[src/rtl/inst_cache_pkg.sv]
// Shared types and constants for the direct-mapped instruction cache.
package inst_cache_pkg;

  typedef enum logic [1:0] {
    IDLE,
    LOOKUP,
    MISS_WAIT,
    FILL
  } state_t;

  localparam int LINE_W         = 128;
  localparam int WORDS_PER_LINE = 4;
  localparam int OFFSET_W       = 4;
  localparam int WSEL_W         = $clog2(WORDS_PER_LINE);

  // Word k of a line occupies bits [32k+31:32k].
  function automatic logic [31:0] select_word(input logic [LINE_W-1:0] line,
                                              input logic [WSEL_W-1:0] k);
    return line[{k, 5'b0} +: 32];
  endfunction

endpackage

[src/rtl/inst_cache_tagram.sv]
// Valid/tag/data storage for the instruction cache: one async read port,
// one write port, and a synchronous clear of all valid bits.
module inst_cache_tagram
  import inst_cache_pkg::*;
#(
  parameter int LINES = 8,
  parameter int IW    = 3,
  parameter int TAG_W = 25
) (
  input  logic              clk,
  input  logic              clear,
  input  logic [IW-1:0]     rd_index,
  output logic              rd_valid,
  output logic [TAG_W-1:0]  rd_tag,
  output logic [LINE_W-1:0] rd_data,
  input  logic              wr_en,
  input  logic [IW-1:0]     wr_index,
  input  logic [TAG_W-1:0]  wr_tag,
  input  logic [LINE_W-1:0] wr_data
);

  logic [LINES-1:0]  valid_q;
  logic [TAG_W-1:0]  tag_q  [LINES];
  logic [LINE_W-1:0] data_q [LINES];

  // Clearing takes precedence so a reset during a fill leaves the line invalid.
  always_ff @(posedge clk) begin
    if (clear) begin
      valid_q <= '0;
    end else if (wr_en) begin
      valid_q[wr_index] <= 1'b1;
    end
  end

  always_ff @(posedge clk) begin
    if (wr_en) begin
      tag_q[wr_index]  <= wr_tag;
      data_q[wr_index] <= wr_data;
    end
  end

  assign rd_valid = valid_q[rd_index];
  assign rd_tag   = tag_q[rd_index];
  assign rd_data  = data_q[rd_index];

endmodule

[src/rtl/inst_cache.sv]
// Direct-mapped instruction cache between fetch and InstructionMemory.
// Optional hit/miss counters are enabled with `define INST_CACHE_STATS_EN.
module inst_cache
  import inst_cache_pkg::*;
#(
  parameter int LINES       = 8,
  parameter int MEM_LATENCY = 2
) (
  input  logic              CLK,
  input  logic              RST,
  input  logic              fetch_req,
  input  logic [31:0]       PC,
  input  logic              flush,
  output logic [31:0]       instruction,
  output logic              ins_valid,
  output logic              busy,
  output logic [31:0]       mem_addr,
  input  logic [LINE_W-1:0] mem_line
`ifdef INST_CACHE_STATS_EN
  ,
  output logic [31:0]       hit_count,
  output logic [31:0]       miss_count
`endif
);

  localparam int IW    = $clog2(LINES);
  localparam int TAG_W = 32 - OFFSET_W - IW;
  localparam int CNT_W = $clog2(MEM_LATENCY + 1);

  state_t            state_q, state_d;
  logic [CNT_W-1:0]  cnt_q, cnt_d;
  logic [31:2]       pc_q;
  logic [31:0]       instr_q, word_out;
  logic              fill_en, hit, clear_all;
  logic [IW-1:0]     idx;
  logic [TAG_W-1:0]  tag;
  logic [WSEL_W-1:0] woff;
  logic              rd_valid;
  logic [TAG_W-1:0]  rd_tag;
  logic [LINE_W-1:0] rd_data;
  logic              unused_pc_bits;

  assign unused_pc_bits = ^PC[1:0];

  assign idx       = pc_q[OFFSET_W +: IW];
  assign tag       = pc_q[31 -: TAG_W];
  assign woff      = pc_q[3:2];
  assign hit       = rd_valid && (rd_tag == tag);
  assign clear_all = RST || (state_q == IDLE && flush);
  assign busy      = (state_q != IDLE);
  assign mem_addr  = (state_q == IDLE) ? {4'b0, PC[31:4]} : {4'b0, pc_q[31:4]};
  assign instruction = word_out;

  inst_cache_tagram #(
    .LINES(LINES),
    .IW   (IW),
    .TAG_W(TAG_W)
  ) u_tagram (
    .clk     (CLK),
    .clear   (clear_all),
    .rd_index(idx),
    .rd_valid(rd_valid),
    .rd_tag  (rd_tag),
    .rd_data (rd_data),
    .wr_en   (fill_en),
    .wr_index(idx),
    .wr_tag  (tag),
    .wr_data (mem_line)
  );

  always_comb begin
    state_d   = state_q;
    cnt_d     = cnt_q;
    ins_valid = 1'b0;
    fill_en   = 1'b0;
    word_out  = instr_q;
    case (state_q)
      IDLE: begin
        if (fetch_req) state_d = LOOKUP;
      end
      LOOKUP: begin
        if (hit) begin
          ins_valid = 1'b1;
          word_out  = select_word(rd_data, woff);
          state_d   = IDLE;
        end else begin
          cnt_d   = CNT_W'(MEM_LATENCY);
          state_d = MISS_WAIT;
        end
      end
      MISS_WAIT: begin
        cnt_d = cnt_q - CNT_W'(1);
        if (cnt_q <= CNT_W'(1)) state_d = FILL;
      end
      FILL: begin
        fill_en   = 1'b1;
        ins_valid = 1'b1;
        word_out  = select_word(mem_line, woff);
        state_d   = IDLE;
      end
      default: state_d = IDLE;
    endcase
    // A reset in the final cycle of a miss must neither respond nor fill.
    if (RST) begin
      ins_valid = 1'b0;
      fill_en   = 1'b0;
      word_out  = instr_q;
    end
  end

  always_ff @(posedge CLK) begin
    if (RST) begin
      state_q <= IDLE;
      cnt_q   <= '0;
      instr_q <= '0;
      pc_q    <= '0;
    end else begin
      state_q <= state_d;
      cnt_q   <= cnt_d;
      if (ins_valid) instr_q <= word_out;
      if (state_q == IDLE && fetch_req) pc_q <= PC[31:2];
    end
  end

`ifdef INST_CACHE_STATS_EN
  always_ff @(posedge CLK) begin
    if (RST) begin
      hit_count  <= '0;
      miss_count <= '0;
    end else if (state_q == LOOKUP) begin
      if (hit) hit_count  <= hit_count + 32'd1;
      else     miss_count <= miss_count + 32'd1;
    end
  end
`endif

endmodule

[config.mk]
export PLATFORM = ihp-sg13g2
export DESIGN_NAME = inst_cache
export DESIGN_NICKNAME = d
export VERILOG_FILES = /design/src/rtl/inst_cache_pkg.sv /design/src/rtl/inst_cache_tagram.sv /design/src/rtl/inst_cache.sv
export SDC_FILE = /design/constraint.sdc
export NUM_CORES = 1
export LEC_CHECK = 0
export BUFFER_PORTS_ARGS = -buffer_cell sg13g2_buf_2
export CORE_MARGIN = 25
export CORE_UTILIZATION = 45
export CTS_BUF_LIST = sg13g2_buf_8
export CTS_CLUSTER_SIZE = 6
export DETAILED_ROUTE_END_ITERATION = 16
export GPL_TIMING_DRIVEN = 0
export MAX_ROUTING_LAYER = Metal4
export PLACE_DENSITY_LB_ADDON = 0.05
export SYNTH_ARGS = -nofsm -noshare
export SYNTH_HDL_FRONTEND = slang
export SYNTH_SLANG_ARGS = --single-unit
[constraint.sdc]
create_clock -name CLK -period 1.72 [get_ports CLK]
set_input_delay 0.172 -clock CLK [delete_from_list [all_inputs] [get_ports CLK]]
set_output_delay 0.172 -clock CLK [all_outputs]
set_load 0.005 [all_outputs]
==> key figures, run 1 <==
Clock network
  – H-tree Lvls: 5
  – Worst skew pair latency: 0.52 ns
  – CTS root buf: buf_8
  – CTS tree: done
  – CTS buffer count: 266
  – CTS clk-pin slew, worst paths: 0.03 ns
  – Clk buf depth: 4
  – CTS sink cnt: 1301

Yosys
  – Post-Syn Instances: 4205
  – Yosys warns: 1
  – Post-Syn Area per Cell: 26.7 µm²
  – Area leader, netlist: dfrbpq_1
  – Synth area leaders: dfrbpq_1 (57%), mux2_1 (22%), mux4_1 (11%)
  – Fraction of post-synthesis cell area in the top cell type by area: 0.568
  – Register area share after synthesis: 0.568
  – Yosys cell types: 33
  – Synthesized flop and latch total: 1301
  – Mapped cell area: 112000 µm²

Timing
  – Fin. max-slew vios: 0
  – Hold Vio Cnt, Final: 0
  – Pins over their fanout limit: 1
  – RSZ-0062 raised after global routing: true
  – Fmax: 315 MHz
  – Period utilisation layout: 1.84
  – Slack of the critical path: -1.45 ns
  – Worst Tran Pin Value: 0.566 ns
  – Max-slew headroom: 0.774
  – Fin crit period: 3.17 ns
  – Setup TNS: -182.73 ns
  – Clock skew: 0.0177 ns
  – Final setup violating endpoints: 734
  – WHS: 0.0868 ns

Global routing
  – Initial antenna violation count: 23
  – Vias in the first global route: 43400
  – First-pass GRT wire length: 417000 µm
  – GRT Residual Overflow: 0
  – Total Routing Usage GR: 0.177
  – Largest net degree at the start of global routing: 17

Placement
  – Placed cells: 6031
  – Placed cell area: 126000 µm²
  – Placer congestion estimate: 0.697
  – Hpwl dp: 244000 µm
  – Port buffer count: 94
  – Pre-CTS setup slack: -3.70 ns

Run status
  – Status: finished with violations
  – Failing checks: max-fanout violations, negative setup slack

Drt
  – Metal4 Routed Length: 7640 µm
  – Residual DRC: 0
  – DR vias: 40500
  – Number of routed nets with antenna violations: 0
  – Metal2 WL: 151000 µm
  – DR WL Metal3: 150000 µm
  – Initial DRC Count: 2222
  – Drt total wl: 309000 µm
  – Pre-antenna DRT Iters: 5
  – Routed wire per std cell: 46.9 µm
  – Drt via density: 6.15

Setup path
  – Data required, critical path: 1.55 ns
  – Critical R2R Capture: instr_q[29]
  – Crit path kind: flip-flop to output port
  – R2R setup slack: -1.10 ns
  – Crit start category: flip-flop
  – Critical path arrival: 3.00 ns
  – Worst-path fanout max: 8
  – FF-to-FF path depth: 20
  – CP endpoint kind: output port

Final layout
  – Layout cell share with drive strength beyond 1: 0.135
  – Area growth syn-to-layout: 26.6%
  – Util after Layout: 0.575
  – Final #Nets: 6727
  – Fin area: 142000 µm²
  – Final Non-Filler Cells: 6585
  – Reg area: 63700 µm²
  – Final-layout fill cell count: 12100
  – Multi-input logic area: 44000 µm²

Power and ir drop
  – Pwr/cell area: 505 nW/µm²
  – Peak VDD IR: 0.0152 V
  – Final Total Pwr: 71.7 mW
  – Pleak: 7650 nW

Floorplanning
  – # Taps: 0
  – Site Rows: 131
  – Die width: 549 µm
  – Total die area: 302000 µm²
  – Core area: 247000 µm²
  – Chip height: 549 µm
  – Starting Density: 0.454
  – I/O pin count: 230

Worst hold path
  – Worst Hold Class: input pin to flip-flop
  – Worst hold start: mem_line[9]
  – Worst hold stages: 3
  – WHS Endpoint: u_tagram.data_q[5][9]

Flow run
  – Max-cap violations: 0
[registers in the layout, indices dropped and copies added, names as in the netlist, named ones only]
signal and cells:
cnt_q 2, instr_q 32, u_tagram.valid_q 8, pc_q 30, u_tagram.data_q 1024, u_tagram.tag_q 200
state_q 2
[layout by cell type (no fill, tap or decap), types with 57 or more instances in the layout]
cell type	Yosys	layout
buf_4	43	62
mux2_1	1350	1348
dlygate4sd3_1	0	109
nand2_1	133	119
buf_1	248	581
mux4_1	328	328
nand2b_1	140	135
dfrbpq_1	1301	1299
buf_8	14	458
a22oi_1	79	79
nor2b_1	59	57
tiehi	1	1301
buf_2	166	217
o21ai_1	109	109
buf_16	7	111
[cell families after synthesis]
logic type	share of synthesized area
other	0.000129
multiplexers	0.330
AND/OR/NAND/NOR	0.0345
flip-flops	0.568
XOR/XNOR	0.00336
AO/OA/AOI/OAI	0.0229
buffers and inverters	0.0412
[worst max path at each step]
stage	start	endpoint	slack, ns	depth (start not counted)
after floorplan	flip-flop	instr_q[0]	-0.02	13
after global placement	flip-flop	instruction[29]	-1.47	11
after detailed placement	flip-flop	instruction[29]	-3.70	18
after CTS	flip-flop	instruction[5]	-1.52	18
after global routing	flip-flop	instruction[11]	-1.68	18
final	flip-flop	instruction[11]	-1.45	19
[critical path, stage by stage, from the launching register on]
cell	delay [ns]
dfrbpq_2	0.20
buf_8	0.09
buf_1	0.08
buf_2	0.11
nor2b_1	0.18
buf_8	0.14
nor2b_1	0.13
nor4_2	0.09
xor2_1	0.11
buf_4	0.11
nor4_2	0.14
buf_2	0.13
nand4_1	0.19
buf_4	0.15
buf_8	0.08
buf_16	0.08
o21ai_1	0.14
buf_8	0.13
nand2b_1	0.09
buf_2	0.10
[cells in the mapped netlist (all sizes together)]
cell type     n
nor2b        59
nand3        49
nor3          8
and4          1
nor4          7
inv           8
o21ai       109
nand2       133
a21o         19
nand2b      140
or2           1
buf         478
a22oi        79
and2          2
dfrbpq     1301
xor2          3
nand4         8
tielo         1
a21oi        51
mux2       1350
nand3b        1
tiehi         1
nor2         44
a221oi        1
xnor2        23
mux4        328
[report_power, final]
group          internal (mW)  total (mW)  switching, mW
Clock                   11.7        20.4           8.68
Sequential              43.2        43.8          0.554
Combinational           4.06        7.58           3.52
Total                   59.0        71.7           12.8
[layer usage]
metal / global-route usage / part of all wire
Metal4: 0.00347 / 0.025
Metal3: 0.228 / 0.49
Metal2: 0.288 / 0.49
Metal5: - / 0
[layout make-up]
cell class	count	share of cell area
antenna	11	0.000422
timing repair buffer	789	0.0787
clock inverter	6	0.000230
inverter	8	0.000307
multi-input combinational	2416	0.310
sequential	1301	0.449
tie	1305	0.0667
buffer	476	0.0499
clock buffer	273	0.0453
[timing repair]
item	4_1_cts	5_1_grt
setup endpoints to repair	1301	1180
pin swaps	90	33
endpoints found under the hold margin	208	0
setup buffers	139	49
hold buffers	109	0
gates resized for setup	526	319
Note: power is estimated with default switching activity, not from simulation.
==> run 2: changes to the inputs <==
--- a/config.mk
+++ b/config.mk
@@ -14,6 +14,7 @@
 export GPL_TIMING_DRIVEN = 0
 export MAX_ROUTING_LAYER = Metal4
 export PLACE_DENSITY_LB_ADDON = 0.05
+export RECOVER_POWER = 100
 export SYNTH_ARGS = -nofsm -noshare
 export SYNTH_HDL_FRONTEND = slang
 export SYNTH_SLANG_ARGS = --single-unit
==> run 2 against run 1 <==
The run still ends with max-fanout violations, negative setup slack unresolved. Critical path depth did not move. Flip-flop and latch count did not move. Global-route usage unchanged. Register-to-register slack barely moved. Die area did not move. Combinational power hardly changed. Clock skew barely moved. Largest cell class unchanged. Clock power is essentially flat. Sequential power hardly changed. Cell area about the same. Highest routed layer unchanged. Maximum frequency down 0.51%.
==> key figures, run 2 (synthesis results as in run 1) <==
Clock network
  – CTS tree: done
  – Clk buf depth: 4 (unchanged)
  – CTS clk-pin slew, worst paths: 0.03 ns (about the same)
  – CTS sink cnt: 1301 (unchanged)
  – CTS root buf: buf_8
  – H-tree Lvls: 5 (unchanged)
  – CTS buffer count: 266 (unchanged)
  – Worst skew pair latency: 0.52 ns (about the same)

Final layout
  – Top flop regs: u_tagram.data_q x1024, u_tagram.tag_q x200, instr_q x32
  – Layout cell share with drive strength beyond 1: 0.133 (-0.00228)
  – Largest register FFs: 1024 (unchanged)
  – Most frequent cells in the layout: mux2_1 (1348), tiehi (1301), dfrbpq_1 (1299)
  – Largest register by flop count: u_tagram.data_q
  – Util after Layout: 0.575 (about the same)
  – Final #Nets: 6727 (unchanged)
  – Area growth syn-to-layout: 26.5% (about the same)
  – Final Non-Filler Cells: 6585 (unchanged)
  – Most common cell after layout, fill and taps aside: mux2_1

Drt
  – Pre-antenna DRT Iters: 4 (-1)
  – Drt via density: 6.16 (about the same)
  – Drt total wl: 309000 µm (about the same)
  – Routed wire per std cell: 46.9 µm (about the same)
  – Number of routed nets with antenna violations: 0 (unchanged)
  – DR vias: 40500 (+0.049%)
  – Residual DRC: 0 (unchanged)
  – Initial DRC Count: 2228 (+0.27%)

Setup path
  – Crit start category: flip-flop
  – Crit path kind: flip-flop to output port
  – Critical R2R Capture: instr_q[29]
  – Worst-path fanout max: 8 (unchanged)
  – CP endpoint kind: output port
  – FF-to-FF path depth: 19 (-5.0%)
  – Data required, critical path: 1.55 ns (about the same)
  – Critical path arrival: 3.01 ns (about the same)
  – R2R setup slack: -1.11 ns (about the same)

Timing
  – Slack of the critical path: -1.47 ns (-0.0164 ns)
  – Fin crit period: 3.19 ns (+0.0164 ns)
  – Setup TNS: -376.93 ns (-194.19 ns)
  – Max-slew headroom: 0.762 (-0.0120)
  – RSZ-0062 raised after global routing: true
  – Worst Tran Pin Value: 0.596 ns (+0.0301 ns)
  – Period utilisation layout: 1.85 (+0.00952)
  – Fin. max-slew vios: 0 (unchanged)
  – Fmax: 314 MHz (-0.51%)
  – Hold Vio Cnt, Final: 0 (unchanged)
  – Clock skew: 0.0178 ns (+0.0000849 ns)
  – Pins over their fanout limit: 1 (unchanged)
  – Final setup violating endpoints: 1268 (+73%)

Placement
  – Hpwl dp: 244000 µm (unchanged)
  – Port buffer count: 94 (unchanged)
  – Placed cells: 6031 (unchanged)
  – Placer congestion estimate: 0.697 (unchanged)

Worst hold path
  – Worst hold stages: 3 (unchanged)
  – Worst hold start: mem_line[9]
  – Worst Hold Class: input pin to flip-flop
  – WHS Endpoint: u_tagram.data_q[5][9]

Global routing
  – Largest net degree at the start of global routing: 17 (unchanged)
  – Total Routing Usage GR: 0.177 (unchanged)
  – Initial antenna violation count: 23 (unchanged)
  – Vias in the first global route: 43400 (unchanged)
  – GRT Residual Overflow: 0 (unchanged)
  – First-pass GRT wire length: 417000 µm (unchanged)

Floorplanning
  – Die width: 549 µm (unchanged)
  – Total die area: 302000 µm² (unchanged)
  – Chip height: 549 µm (unchanged)
  – Starting Density: 0.454 (unchanged)
  – # Taps: 0 (unchanged)
  – Core area: 247000 µm² (unchanged)
  – Site Rows: 131 (unchanged)
  – I/O pin count: 230 (unchanged)

Power and ir drop
  – Clock share of power: 0.284 (about the same)
  – Sw Ratio: 0.178 (-0.000190)
  – Peak VDD IR: 0.0151 V (-0.93%)
  – Int Power: 59.0 mW (about the same)
  – Pwr/cell area: 505 nW/µm² (about the same)
  – Sequential power share: 0.611 (about the same)
  – Pleak: 7650 nW (about the same)
  – Sw power: 12.7 mW (-0.14%)
  – Logic gate share of total power: 0.106 (about the same)

Run status
  – Status: finished with violations
  – Failing checks: max-fanout violations, negative setup slack

Flow run
  – Max-cap violations: 0 (unchanged)
## run 2: cell type report
class                           count  area, µm²
Antenna cell                       11       59.9
Buffer                            476       7020
Clock buffer                      273       6440
Clock inverter                      6       32.7
Fill cell                       12100     105000
Inverter                            8       43.5
Multi-Input combinational cell   2416      44000
Sequential cell                  1301      63700
Tie cell                         1305       9470
Timing Repair Buffer              789      11200
## run 2: power by group through the flow
stage               combinational [mW]  clock (mW)  sequential, mW
floorplan                         4.64           0            44.0
global placement                  6.42           0            44.1
detailed placement                6.79           0            44.2
CTS                               7.45        20.3            43.8
global route                      8.02        21.5            43.9
finish                            7.58        20.3            43.8
## run 2: worst max-delay path by stage
stage,from,to,slack [ns],cells past startpoint
6_report,flip-flop,instruction[11],-1.47,19
5_1_grt,flip-flop,instruction[11],-1.68,18
4_1_cts,flip-flop,instruction[5],-1.52,18
3_5_place_dp,flip-flop,instruction[29],-3.70,18
3_3_place_gp,flip-flop,instruction[29],-1.47,11
2_1_floorplan,flip-flop,instr_q[0],-0.02,13
## run 2: through the flow
step	hold slack (ns)	worst slack (ns)	total power, mW	cell area (µm²)
6_report	0.0892	-1.47	71.7	142000
5_1_grt	0.00393	-1.68	73.4	142000
4_1_cts	0.00294	-1.52	71.5	139000
3_5_place_dp	0.295	-3.70	51.0	126000
3_3_place_gp	0.291	-1.47	50.6	123000
2_1_floorplan	0.278	-0.0237	48.6	122000
## run 2: what timing repair did
action / in CTS / in global routing
pin swaps: 90 / 33
setup buffers: 139 / 49
setup endpoints to repair: 1301 / 1180
hold buffers: 109 / 0
resized for setup: 526 / 319
endpoints found under the hold margin: 208 / 0
## run 2: layer usage
layer / wire, µm / track usage / vias up / part of all wire
Metal5: 0 / - / - / 0
Metal4: 7410 / 0.00347 / 0 / 0.024
Metal3: 150000 / 0.228 / 770 / 0.49
Metal2: 151000 / 0.288 / 19500 / 0.49
Metal1: - / - / 20200 / -
## run 2: critical path, cell delays in order (launching register included)
cell	delay [ns]
dfrbpq_2	0.20
buf_8	0.09
buf_1	0.08
buf_2	0.11
nor2b_1	0.18
buf_8	0.14
nor2b_1	0.13
nor4_2	0.09
xor2_1	0.11
buf_4	0.10
nor4_2	0.14
buf_2	0.14
nand4_1	0.21
buf_4	0.16
buf_8	0.08
buf_16	0.08
o21ai_1	0.14
buf_8	0.13
nand2b_1	0.08
buf_2	0.10
==> run 3: changes to the inputs <==
==> constraint.sdc (replaced) <==
create_clock -name CLK -period 1.72 [get_ports CLK]
set_input_delay 0.344 -clock CLK [delete_from_list [all_inputs] [get_ports CLK]]
set_output_delay 0.344 -clock CLK [all_outputs]
set_load 0.005 [all_outputs]
==> run 3 against run 2 <==
The flow still finishes with violations (max-fanout violations, negative setup slack). Hold slack better by 0.0039 ns. Non-clock buffer count down 21. Routed wire length down 2.1%. Setup slack worse by 0.14 ns. Register-to-register slack worse by 0.42 ns. Cell area down 0.94%. Core utilization down 0.54 points. Maximum frequency down 4.3%. Critical path depth down 8. Clock-buffer cell count unchanged. Combinational power down 0.9%. Final cell count down 0.39%. Critical path type unchanged. Critical endpoint is now instruction[2]. Highest routed layer unchanged.
==> key figures, run 3 (synthesis results as in run 1) <==
Run status
  – Status: finished with violations
  – Failing checks: max-fanout violations, negative setup slack

Clock network
  – CTS clk-pin slew, worst paths: 0.03 ns (about the same)
  – CTS tree: done
  – Worst skew pair latency: 0.51 ns (about the same)
  – CTS buffer count: 266 (unchanged)
  – Clk buf depth: 4 (unchanged)
  – H-tree Lvls: 5 (unchanged)
  – CTS sink cnt: 1301 (unchanged)
  – CTS root buf: buf_8

Power and ir drop
  – Pwr/cell area: 509 nW/µm² (+0.72%)
  – Pleak: 7690 nW (+0.49%)
  – Peak VDD IR: 0.0105 V (-30%)

Drt
  – Initial DRC Count: 2359 (+5.9%)
  – Drt total wl: 303000 µm (-2.1%)
  – Number of routed nets with antenna violations: 0 (unchanged)
  – Routed wire per std cell: 46.2 µm (-1.7%)
  – DR vias: 40600 (+0.091%)
  – Drt via density: 6.19 (+0.49%)
  – Pre-antenna DRT Iters: 5 (+1)
  – Residual DRC: 0 (unchanged)

Timing
  – Fin crit period: 3.33 ns (+0.143 ns)
  – Clock skew: 0.0155 ns (-0.00230 ns)
  – Setup TNS: -334.88 ns (+42.05 ns)
  – WHS: 0.0931 ns (+0.00389 ns)
  – Hold Vio Cnt, Final: 0 (unchanged)
  – RSZ-0062 raised after global routing: true
  – Final setup violating endpoints: 1198 (-5.5%)
  – Slack of the critical path: -1.61 ns (-0.143 ns)
  – Fin. max-slew vios: 0 (unchanged)
  – Pins over their fanout limit: 1 (unchanged)
  – Worst Tran Pin Value: 0.535 ns (-0.0615 ns)
  – Fmax: 300 MHz (-4.3%)
  – Period utilisation layout: 1.94 (+0.0830)
  – Max-slew headroom: 0.787 (+0.0245)

Setup path
  – Data required, critical path: 1.38 ns (-0.17 ns)
  – CP Buf/Inv Count: 8 (-3)
  – Slowest CP cell: mux4_1
  – Most used cell, CP: buf_2
  – Worst-path fanout max: 8 (unchanged)
  – CP endpoint kind: output port
  – Crit path kind: flip-flop to output port
  – Cells along the critical path: buf_2 -> buf_2 -> buf_2 -> buf_2 -> buf_4 -> buf_1 -> buf_4 -> mux4_1 -> a22oi_1 -> nand2_2 -> buf_2
  – CP max stage delay: 0.27 ns (+0.06 ns)
  – CP top delay family: buffers and inverters
  – Critical path arrival: 2.98 ns (-0.03 ns)
  – Crit start category: flip-flop

Floorplanning
  – Starting Density: 0.454 (unchanged)
  – # Taps: 0 (unchanged)
  – Chip height: 549 µm (unchanged)
  – Site Rows: 131 (unchanged)
  – Core area: 247000 µm² (unchanged)
  – Total die area: 302000 µm² (unchanged)
  – Die width: 549 µm (unchanged)
  – I/O pin count: 230 (unchanged)

Final layout
  – Largest register FFs: 1024 (unchanged)
  – Top flop regs: u_tagram.data_q x1024, u_tagram.tag_q x200, instr_q x32
  – Most frequent cells in the layout: mux2_1 (1347), tiehi (1301), dfrbpq_1 (1299)
  – Area growth syn-to-layout: 25.3%
  – Most common cell after layout, fill and taps aside: mux2_1
  – Fin area: 141000 µm² (-0.94%)
  – Final Non-Filler Cells: 6559 (-0.39%)
  – Layout cell share with drive strength beyond 1: 0.137 (+0.00394)
  – Largest register by flop count: u_tagram.data_q
  – Final #Nets: 6706 (-0.31%)

Global routing
  – First-pass GRT wire length: 411000 µm (-1.4%)
  – Initial antenna violation count: 13 (-43%)
  – GRT Residual Overflow: 0 (unchanged)
  – Total Routing Usage GR: 0.174 (-0.00342)
  – Vias in the first global route: 43100 (-0.62%)
  – Largest net degree at the start of global routing: 17 (unchanged)

Placement
  – Placed cells: 6031 (unchanged)
  – Port buffer count: 94 (unchanged)
  – Pre-CTS setup slack: -3.64 ns (+0.0615 ns)
  – Placer congestion estimate: 0.680 (-2.4%)
  – Hpwl dp: 238000 µm (-2.5%)
  – Placed cell area: 126000 µm² (+0.14%)

Worst hold path
  – Worst Hold Class: input pin to flip-flop

Flow run
  – Max-cap violations: 0 (unchanged)
-- run 3: layout make-up --
| type | count | area (µm²) |
|---|---|---|
| clock inverters | 6 | 32.7 |
| fillers | 12200 | 106000 |
| diodes | 6 | 32.7 |
| multi-input cells | 2416 | 43900 |
| plain buffers | 473 | 6480 |
| flip-flops and latches | 1301 | 63700 |
| clock buffers | 273 | 6440 |
| repair buffers | 771 | 10400 |
| tie cells | 1305 | 9470 |
| inverters | 8 | 43.5 |
-- run 3: where the power goes --
group / switching [mW] / internal [mW]
Combinational: 3.47 / 4.04
Clock: 8.57 / 11.7
Sequential: 0.550 / 43.2
Total: 12.6 / 58.9
-- run 3: per-stage QoR --
stage          total power, mW   util
2_1_floorplan             48.6      -
3_3_place_gp              50.6  0.497
3_5_place_dp              51.0  0.510
4_1_cts                   71.4  0.564
5_1_grt                   73.3  0.569
6_report                  71.5  0.569
-- run 3: per-layer routing --
layer	track usage	wire [µm]	up-vias
Metal1	-	-	20200
Metal2	0.287	149000	19600
Metal3	0.220	145000	800
Metal4	0.00292	9230	0
Metal5	-	0	-
-- run 3: final timing paths --
path                                             to  slack [ns]                start  depth (start not counted)
worst max-delay path                 instruction[2]       -1.61              pc_q[2]                         11
worst min-delay path                        pc_q[6]        0.09                PC[6]                          3
worst max register to register          instr_q[24]       -1.53            flip-flop                         30
worst min register to register  u_tagram.valid_q[2]        0.31  u_tagram.valid_q[2]                          2
-- run 3: worst register-to-register path: cells and delay by family (launching register included) --
family,cells,stage delay (ns)
buffers and inverters,22,1.66
and+or+nand+nor,3,0.48
muxes,2,0.39
DFF,1,0.22
AOI/OAI and AO/OA,2,0.20
xor gates and xnor gates,1,0.19
-- run 3: what timing repair did --
| item | in CTS | in global routing |
|---|---|---|
| gates resized for setup | 623 | 196 |
| endpoints found under the setup margin | 1286 | 1193 |
| hold buffers | 67 | 6 |
| pin swaps | 75 | 49 |
| setup buffers | 149 | 41 |
| cloned | 0 | 0 |
| endpoints found under the hold margin | 69 | 6 |
